==> config.mk <==
export PLATFORM = asap7
export DESIGN_NAME = response_packetizer
export DESIGN_NICKNAME = d
export VERILOG_FILES = /design/src/rtl/response_packetizer.sv
export SDC_FILE = /design/constraint.sdc
export NUM_CORES = 1
export LEC_CHECK = 0
export ABC_AREA = 1
export ABC_CLOCK_PERIOD_IN_PS = 300
export BUFFER_PORTS_ARGS = -buffer_cell BUFx2_ASAP7_75t_R
export CORE_MARGIN = 1
export CORE_UTILIZATION = 34
export CORNER = BC
export CTS_CLUSTER_DIAMETER = 8
export DETAILED_ROUTE_END_ITERATION = 7
export SETUP_SLACK_MARGIN = 10.0
export SYNTH_ARGS = -nofsm -noshare
export SYNTH_HDL_FRONTEND = slang
export SYNTH_SLANG_ARGS = --single-unit
==> constraint.sdc <==
# times in ps, capacitances in fF
create_clock -name clk -period 300 [get_ports clk]
set_input_delay 0 -clock clk [delete_from_list [all_inputs] [get_ports clk]]
set_output_delay 0 -clock clk [all_outputs]
set_load 0.5 [all_outputs]
==> src/rtl/response_packetizer.sv <==
// Frames NUM_WORDS response-FIFO words into one UART packet:
// header, word count, MSB-first payload bytes and an optional XOR checksum.
module response_packetizer #(
  parameter int                  RESPONSE_BITS = 32,
  parameter int                  DATA_BITS     = 8,
  parameter int                  NUM_WORDS     = 1,
  parameter logic [DATA_BITS-1:0] RESPONSE_ID  = 8'hAB,
  parameter bit                  CHECKSUM_EN   = 1'b1,
  parameter int                  TIMEOUT_BITS  = 16
) (
  input  logic                     clk,
  input  logic                     reset,
  input  logic                     start,
  input  logic [RESPONSE_BITS-1:0] fifo_dout,
  input  logic                     fifo_empty,
  output logic                     fifo_re,
  output logic [DATA_BITS-1:0]     tx_data,
  output logic                     tx_enable,
  input  logic                     tx_busy,
  output logic                     busy,
  output logic                     done,
  output logic                     abort
);

  localparam int                   BPW        = (RESPONSE_BITS + 7) / 8;
  localparam int                   SR_BITS    = BPW * DATA_BITS;
  localparam logic [3:0]           LAST_BYTE  = 4'(BPW - 1);
  localparam logic [DATA_BITS-1:0] WORD_COUNT = DATA_BITS'(NUM_WORDS);

  typedef enum logic [3:0] {
    IDLE,
    HDR,
    LEN,
    FETCH,
    CAPTURE,
    SEND,
    CHK,
    TX_REQ,
    TX_WAIT,
    FIN,
    ABORT
  } state_t;

  state_t                   state, state_next;
  state_t                   ret_state, ret_next;
  logic [DATA_BITS-1:0]     checksum;
  logic [SR_BITS-1:0]       shreg;
  logic [3:0]               byte_idx;
  logic [7:0]               word_cnt;
  logic [TIMEOUT_BITS-1:0]  timeout_cnt;
  logic                     timeout_hit;

  assign timeout_hit = (timeout_cnt == '1);

  // NOTE: sequential state uses non-blocking assignments so every register
  // samples the pre-edge values of the others, matching real flop behaviour.
  always_ff @(posedge clk) begin
    if (reset) begin
      state     <= IDLE;
      ret_state <= IDLE;
    end else begin
      state     <= state_next;
      ret_state <= ret_next;
    end
  end

  // NOTE: every output and next-state value gets a default before the case,
  // so no path through this block can leave one unassigned and infer a latch.
  always_comb begin
    state_next = state;
    ret_next   = ret_state;
    fifo_re    = 1'b0;
    tx_enable  = 1'b0;
    busy       = 1'b1;
    done       = 1'b0;
    abort      = 1'b0;

    case (state)
      IDLE: begin
        busy = 1'b0;
        if (start) state_next = HDR;
      end
      HDR: begin
        ret_next   = LEN;
        state_next = TX_REQ;
      end
      LEN: begin
        ret_next   = FETCH;
        state_next = TX_REQ;
      end
      FETCH: begin
        // A timeout at terminal count takes priority over data that shows up
        // on that same cycle, so the read strobe is gated by it too.
        if (timeout_hit) begin
          state_next = ABORT;
        end else if (!fifo_empty) begin
          fifo_re    = 1'b1;
          state_next = CAPTURE;
        end
      end
      CAPTURE: state_next = SEND;
      SEND: begin
        state_next = TX_REQ;
        if (byte_idx != LAST_BYTE)       ret_next = SEND;
        else if (word_cnt != WORD_COUNT) ret_next = FETCH;
        else if (CHECKSUM_EN)            ret_next = CHK;
        else                             ret_next = FIN;
      end
      CHK: begin
        ret_next   = FIN;
        state_next = TX_REQ;
      end
      TX_REQ: begin
        tx_enable = 1'b1;
        if (tx_busy) state_next = TX_WAIT;
      end
      TX_WAIT: begin
        if (!tx_busy) state_next = ret_state;
      end
      FIN: begin
        busy       = 1'b0;
        done       = 1'b1;
        state_next = IDLE;
      end
      ABORT: begin
        busy       = 1'b0;
        abort      = 1'b1;
        state_next = IDLE;
      end
      default: state_next = IDLE;
    endcase
  end

  // Datapath: byte staging, payload shifter, checksum and the three counters.
  always_ff @(posedge clk) begin
    if (reset) begin
      tx_data     <= '0;
      checksum    <= '0;
      shreg       <= '0;
      byte_idx    <= '0;
      word_cnt    <= '0;
      timeout_cnt <= '0;
    end else begin
      case (state)
        IDLE: begin
          if (start) begin
            checksum    <= '0;
            word_cnt    <= '0;
            timeout_cnt <= '0;
          end
        end
        HDR: tx_data <= RESPONSE_ID;
        LEN: begin
          tx_data  <= WORD_COUNT;
          checksum <= checksum ^ WORD_COUNT;
        end
        FETCH: begin
          if (fifo_re) begin
            timeout_cnt <= '0;
            word_cnt    <= word_cnt + 8'd1;
          end else if (!timeout_hit) begin
            timeout_cnt <= timeout_cnt + TIMEOUT_BITS'(1);
          end
        end
        CAPTURE: begin
          shreg    <= SR_BITS'(fifo_dout);
          byte_idx <= '0;
        end
        SEND: begin
          tx_data  <= shreg[SR_BITS-1 -: DATA_BITS];
          checksum <= checksum ^ shreg[SR_BITS-1 -: DATA_BITS];
          shreg    <= shreg << DATA_BITS;
          byte_idx <= byte_idx + 4'd1;
        end
        CHK: tx_data <= checksum;
        default: ;
      endcase
    end
  end

endmodule
After elaboration in Yosys (flattened, before gate mapping):

Index checks and enable logic that the tools add are counted.

* output and inout port bits: 13
* flip-flop bits (word level): 84
* input bits: 37
* word-level logic and storage cells: 74

* add/sub/neg operators: 3
* mux-type cells: 27
* reduce and logical (&&, ||, !) cells: 13
* equality and inequality tests: 19
* bitwise logic cells: 3

Operators with widths (number)
* 32-bit case mux with 2 select lines: 1
* 16-bit two-way mux: 3
* 16-bit case mux with 2 select lines: 1
* 8-bit case mux with 4 select lines: 1
* 4-bit case mux with 6 select lines: 1
* 8-bit case mux with 3 select lines: 1
* 4-bit two-way mux: 5
* 16-bit by 1-bit adder with 16-bit output (second input constant): 1
* 16-bit == test (second input constant): 1
* 4-bit by 3-bit == test with 1-bit output (second input constant): 4
* 8-bit two-way mux: 2
* 4-bit case mux with 4 select lines: 1
* 8-bit case mux with 2 select lines: 1
* 4-bit == test (second input constant): 3
* 3-bit AND reduction: 3
* 8-bit by 1-bit adder with 8-bit output (second input constant): 1
* 4-bit by 2-bit == test with 1-bit output (second input constant): 2
* 2-bit != test (second input constant): 4
* 8-bit by 1-bit != test with 1-bit output (second input constant): 1
* 4-bit case mux with 2 select lines: 1
* 8-bit bitwise XOR: 1
* 1-bit two-way mux: 7
* 3-bit two-way mux: 2
* 3-bit != test (second input constant): 2
* 12 further kinds: 15

Longest topological paths before layout:

Gate-level depths: netlist of the first run.

* depth in word-level cells: 5
* gate-level depth with buffers: 9
* gate-level depth less buffers: 9

Least setup slack after synthesis of the first run:

OpenSTA, ideal clock, no wires.

* path kind: reg-to-reg
* start point: reg state[2]
* end point: reg timeout_cnt[15]
* stages on the path, launching flop included: 9
* library setup time: 15.2 ps
* arrival: 183.5 ps
* period minus slack after synthesis: 198.7 ps
* path buffers: 0
* data required time: 284.8 ps
* path slack: 101.3 ps
* cells stage by stage: DFFHQNx1 NAND2x2 INVx4 NAND2x2 INVx6 OAI21x1 INVx2 NAND2x2 AND3x2

* longest elaborated chain between the ends: 4
* elaborated cells on any way between the ends: 9
* those cells by class: eq/ne: 3; mux: 3; reduce/logical: 3

RTL lines
* start: declaration: RTL line 44 `state_t state, state_next;`
* start signal: assignment: RTL line 62 `state <= state_next;`
* 4-bit by 2-bit == test with 1-bit output: RTL line 78, 144
* 1-bit two-way mux: RTL line 78 `case (state)`
* 3-bit != test (no line) / 16-bit two-way mux (equally long branches)
* 3-bit AND reduction (no line) / 16-bit case mux with 2 select lines (equally long branches)
* end signal: assignment: RTL line 162 `timeout_cnt <= timeout_cnt + TIMEOUT_BITS'(1);`
* end: declaration: RTL line 50 `logic [TIMEOUT_BITS-1:0] timeout_cnt;`

Parallel ways exist; a longest one is shown, timed or not.
A chain may end at the register's enable or synchronous reset.

Final worst setup path of the first run:

* start point: reg timeout_cnt[0]
* end point: out fifo_re

* longest elaborated chain between the ends: 3

RTL lines
* 16-bit == test: RTL line 53 `assign timeout_hit = (timeout_cnt == '1);`
* 1-bit two-way mux: RTL line 94 `if (timeout_hit) begin`
* 1-bit two-way mux: RTL line 78
* end: declaration: RTL line 16 `output logic fifo_re,`

Every way passes these cells.

==> results of run 1 <==
[path summary, 6_finish.rpt]
path,from,to,slack (ps),cells past startpoint
worst min-delay path,fifo_dout[12],shreg[12],3,5
worst max-delay path,timeout_cnt[0],fifo_re,62,6
worst min register to register,ret_state[1],ret_state[1],43,1
worst max register to register,timeout_cnt[0],timeout_cnt[7],71,7
[power groups by stage]
stage / logic [W] / registers (W) / clock network (W)
floorplan: 0.000459 / 0.000598 / 0
global placement: 0.000518 / 0.000606 / 0
detailed placement: 0.000523 / 0.000608 / 0
CTS: 0.000573 / 0.000590 / 0.000253
global route: 0.000601 / 0.000594 / 0.000265
finish: 0.000571 / 0.000590 / 0.000248
[sequential cells by signal, indices dropped and copies added, names as in the netlist]
name         cells
byte_idx         4
tx_data          8
state            4
word_cnt         8
timeout_cnt     16
checksum         8
ret_state        4
shreg           32
[kinds of logic after synthesis]
kind of cell,Yosys count,synth area share (%)
AOI/OAI and AO/OA,166,26.9
xor gates and xnor gates,11,2.56
buffers and inverters,106,8.61
DFF,84,35.5
and+or+nand+nor,183,26.4
[critical path: stages (launching register included)]
cell	delay, ps
DFFHQNx1	54
NOR2x2	23
NAND2x2	19
NOR2x2	30
AOI21x1	29
AND2x2	19
BUFx2	12
[per-layer routing]
layer	vias to the layer above	part of all wire (%)
M2	2705	40
M3	169	51
M6	0	0
M4	43	4.9
M7	-	0
M5	0	3.3
M1	2114	-
[cell type report]
| cell class | count | area [sq um] | area share [%] |
|---|---|---|---|
| inverters | 80 | 3.73 | 4.51 |
| clock buffers | 11 | 1.06 | 1.29 |
| flip-flops and latches | 84 | 24.5 | 29.6 |
| well taps | 104 | 3.03 | 3.67 |
| repair buffers | 151 | 11.2 | 13.5 |
| multi-input cells | 360 | 38.5 | 46.6 |
| clock inverters | 5 | 0.642 | 0.776 |
[through the flow]
step           hold slack, ps  utilization, %  setup slack (ps)  std cells  total power (W)
2_1_floorplan            4.73               -               101        550          0.00106
4_1_cts                 0.153            41.4              59.9        794          0.00142
3_3_place_gp             18.4            37.2              69.8        685          0.00112
5_1_grt                 0.518            41.5              48.8        795          0.00146
3_5_place_dp             19.3            37.2              66.6        685          0.00113
6_report                 3.12            41.5              62.3        795          0.00141
[what timing repair did]
action | 4_1_cts | 5_1_grt
endpoints found under the setup margin | 0 | 0
endpoints found under the hold margin | 58 | 1
hold buffers | 93 | 1
[cell usage in the layout, fill, tap and decap left out, types with 9 or more instances in the layout]
cell / instances
NOR2x1: 45
AOI21x1: 49
AND2x2: 17
NAND2x1: 59
OAI21x1: 16
BUFx2: 145
AND3x1: 13
DFFHQNx1: 84
NAND3x1: 9
AO21x1: 24
INVx1: 71
AND4x1: 13
BUFx4: 9
OA21x2: 45
AO32x1: 24
==> impl_metrics.yaml, run 1 <==
run_status:
  outcome: "complete, no violations"
yosys:
  synth_top_cell_area_share_pct: 35.5
  synth_top_area_cell: "DFFHQNx1"
  ys_types: 33
  yosysMostFrequentCell: "DFFHQNx1"
  synthTopCellsByCount: "DFFHQNx1 (84), INVx1 (71), NAND2x1 (59)"
  ys_seq_area_share_pct: 35.5
  yosys_warnings: 1
  synth_ff_type: "DFFHQNx1"
  synthCells: 550
  netlist_top_cells_area: "DFFHQNx1 (36%), AOI21x1 (8.3%), NAND2x1 (7.5%)"
  syn_area_sq_um: 68.9
  synth_fp_nets: 587
  syn_area_per_cell_sq_um: 0.125
  async_reset_ff_share_pct: 0
  synth_seq_cells: 84
placed_design:
  dpl-instance-area_sq_um: 74.1
  dp_hpwl_um: 931
  place.port_buffers: 49
  globalplace.congestion: 0.544
final_layout:
  fillers: 971
  final_layout_size_suffix_gt1_share_pct: 38.5
  area_delta_synth_final_pct: 19.9
  nets: 723
  final_cell_area_sq_um: 82.7
  diodes: 0
route:
  wl_m3_um: 685
  wl_m2_um: 541
  via_per_inst: 6.33
  drt_wl_total_mm: 1.34
  detail_route.wl_per_cell_um: 1.68
  firstDrtPassIters: 4
  ant_nets: 0
  via_count: 5031
  drcViolationCount: 0
  route.m4.wl_um: 66
  drtIter0Drc: 87
grt:
  grt_util_m3_pct: 13.6
  grt_overflow: 0
  grt.busiest_layer: "M2"
  grt_pass1_wl_mm: 2.27
  grt_pass1_vias: 5079
  grt_max_degree: 39
  track_usage_pct: 6.52
  m2_usage_pct: 14.1
  use_m4_pct: 1.73
pwr:
  pwr-share-comb_pct: 40.5
  switching_share_pct: 38.6
  power_density_nw_per_um2: 17100
  clkPwrFrac_pct: 17.6
  seq_power_share_pct: 41.9
  internal_power_w: 0.000866
  leakagePower_nw: 48.5
  p_switching_w: 0.000544
  peakVddDrop_v: 0.00346
worst_hold_path:
  min_path_type: "in2reg"
floorplan:
  die_area_sq_um: 264
  core_area_sq_um: 199
  io_pins: 50
  initial_core_util_pct: 34.6
  die_y_um: 16.2
  rows: 52
  die_x_um: 16.2
clocking:
  cts_setup_buffers: 0
  clk_latency_ps: 48
  cts_buffer_depth: 2
  cts_buffers: 9
  htree_levels: 3
  cts_resized: 0
  cts_sinks: 84
  cts_root_buf: "BUFx4"
  clk_pin_slew_ps: 21
  tritoncts: "done"
sta:
  setup_viol: 0
  worstMarginPinSlew_ps: 121
  worst_clock_skew_ps: 3.32
  maxClockFrequency_mhz: 4210
  rsz0062_at_grt: "no"
  maxSlewHeadroom_pct: 62.1
  fin_crit_sh_pct: 79.2
  maxSlewViolCount: 0
  hold_viol_final: 0
  timing.final.crit_period_ps: 238
  tns_ps: 0
critical_path:
  end_kind: "output port"
  worstSetupPathType: "reg2out"
  startpoint_type: "flip-flop"
  worstPathRequired_ps: 300
  crit_fanout: 14
  crit_arrival_ps: 238
run:
  drv_cap: 0
Power figures use the tool's default switching activity.
==> run 2: changes to the inputs <==
Settings changed: ABC_AREA 1 to 0, ABC_CLOCK_PERIOD_IN_PS 300 to 210.
Clock period 300 ps to 210 ps, I/O delays scaled along.
==> impl_metrics.yaml, run 2 <==
final_layout:
  fillers: 912
  regArea_sq_um: 24.5
  final_cell_mix: "BUFx2 (140), DFFHQNx1 (81), INVx1 (59), BUFx3 (50), OR3x1 (39)"
  nets: 737
  final_layout_size_suffix_gt1_share_pct: 45.2
  final_common_cell: "BUFx2"
  reg_top3: "shreg: 32 flops, timeout_cnt: 16 flops"
  diodes: 0
  fin_cells: 807
  largest_reg_flops: 32
  multi_input_area_sq_um: 36.7
  regMostFlops: "shreg"
  area_delta_synth_final_pct: 29.2
yosys:
  async_reset_ff_share_pct: 0
  ys_types: 37
  syn_area_per_cell_sq_um: 0.126
  synth_fp_nets: 557
  yosysMostFrequentCell: "DFFHQNx1"
  synth_top_area_cell: "DFFHQNx1"
  netlist_top_cells_area: "DFFHQNx1 (37%), OR3x1 (5.2%), OA211x2 (4.8%)"
  synthTopCellsByCount: "DFFHQNx1 (84), INVx1 (61), OR3x1 (39)"
  synthCells: 520
  synth_top_cell_area_share_pct: 37.4
  yosys_warnings: 1
  syn_area_sq_um: 65.5
  ys_seq_area_share_pct: 37.4
  synth_seq_cells: 84
  synth_ff_type: "DFFHQNx1"
floorplan:
  io_pins: 50
  rows: 51
  die_x_um: 15.9
  die_area_sq_um: 252
  die_y_um: 15.9
  core_area_sq_um: 190
  initial_core_util_pct: 34.4
sta:
  worstMarginPinSlew_ps: 91.9
  maxSlewHeadroom_pct: 71.3
  finalWorstSetupSlack_ps: 7.41
  setup_viol: 0
  timing.final.crit_period_ps: 203
  rsz0062_at_grt: "yes"
  maxSlewViolCount: 0
  holdWs_ps: 2.78
  maxClockFrequency_mhz: 4940
  hold_viol_final: 0
  worst_clock_skew_ps: 4.16
  fin_crit_sh_pct: 96.5
  tns_ps: 0
pwr:
  peakVddDrop_v: 0.00738
  leakagePower_nw: 54.4
  power_density_nw_per_um2: 27800
placed_design:
  place.port_buffers: 49
  dp_hpwl_um: 992
  globalplace.congestion: 0.530
  place_ws_ps: 7.14
  placedCellCount: 675
critical_path:
  crit_fanout: 8
  crit_arrival_ps: 203
  worstSetupPathType: "reg2out"
  path_cells: "OR2x2, OR4x1, AO21x2, INVx3, BUFx3"
  ff2ff_setup_slack_ps: 9
  end_kind: "output port"
  crit_start: "state[0]"
  slowest_stage: "DFFHQNx2"
  worstPathRequired_ps: 210
  critical-path-max-stage-delay_ps: 53
  startpoint_type: "flip-flop"
  r2r_start: "state[0]"
grt:
  grt_max_degree: 34
  track_usage_pct: 7.15
  grt_overflow: 0
  grt_pass1_wl_mm: 2.35
  grt_pass1_vias: 5100
worst_hold_path:
  min_path_type: "in2reg"
  hp-start: "fifo_dout[22]"
clocking:
  cts_buffers: 9
  clk_pin_slew_ps: 20
  clk_latency_ps: 49
  tritoncts: "done"
  htree_levels: 3
  cts_buffer_depth: 2
  cts_root_buf: "BUFx4"
  cts_sinks: 84
route:
  via_per_inst: 6.86
  firstDrtPassIters: 4
  via_count: 5537
  route.m4.wl_um: 117
  wl_m3_um: 707
  drtIter0Drc: 90
  detail_route.wl_per_cell_um: 1.84
  drt_wl_total_mm: 1.48
  wl_m2_um: 612
  drcViolationCount: 0
  ant_nets: 0
run:
  drv_cap: 0
run_status:
  outcome: "complete, no violations"
==> run 2: path summary, 6_finish.rpt <==
kind / end / cells after the start
min: shreg[22] / 6
max reg2reg: timeout_cnt[8] / 6
min reg2reg: timeout_cnt[15] / 1
max: fifo_re / 5
==> run 2: final cells by class <==
cell class,instances,area share [%]
Multi-Input combinational cell,344,43.3
Clock inverter,2,0.207
Sequential cell,84,29.0
Timing Repair Buffer,198,18.8
Clock buffer,14,1.86
Inverter,63,3.34
Tap cell,102,3.51
==> run 2: metrics by stage <==
stage / util [%] / total power (W) / instance area (sq um)
global route: 44.5 / 0.00243 / 84.7
finish: 44.5 / 0.00235 / 84.7
floorplan: - / 0.00165 / 65.5
detailed placement: 38.3 / 0.00182 / 73.0
global placement: 38.3 / 0.00182 / 73.0
CTS: 43.5 / 0.00231 / 82.9
==> run 2: critical path, delay by kind of cell (launching register included) <==
family | cells | cell delay [ps]
buffers and inverters | 2 | 25
and+or+nand+nor | 2 | 52
DFF | 1 | 53
AOI/OAI and AO/OA | 1 | 23
==> run 2: logic make-up after synthesis <==
group	count (synthesis)	synth area share (%)
buffers and inverters	94	7.88
flip-flops	84	37.4
AND/OR/NAND/NOR	201	29.1
XOR/XNOR	3	0.734
AO/OA/AOI/OAI	138	24.9
==> run 2: metal layers <==
layer / vias to the layer above / share of wire, % / track usage [%]
M7: - / 0 / 0
M6: 0 / 0 / 0
M5: 2 / 3.1 / 1.79
M4: 48 / 7.9 / 1.84
M3: 293 / 48 / 14.1
M2: 2998 / 41 / 17.0
M1: 2196 / - / -
==> run 2: timing repair <==
item / 4_1_cts / 5_1_grt
resized for setup: 8 / 14
gates cloned: 2 / 1
setup buffers: 9 / 13
endpoints found under the setup margin: 9 / 42
endpoints found under the hold margin: 48 / 0
pin swaps: 0 / 9
hold buffers: 91 / 0
==> run 2: where the power goes <==
part / internal (W) / total [W] / switching, W
Combinational: 0.000542 / 0.00107 / 0.000527
Clock: 0.000181 / 0.000397 / 0.000216
Sequential: 0.000798 / 0.000886 / 0.0000879
Total: 0.00152 / 0.00235 / 0.000832
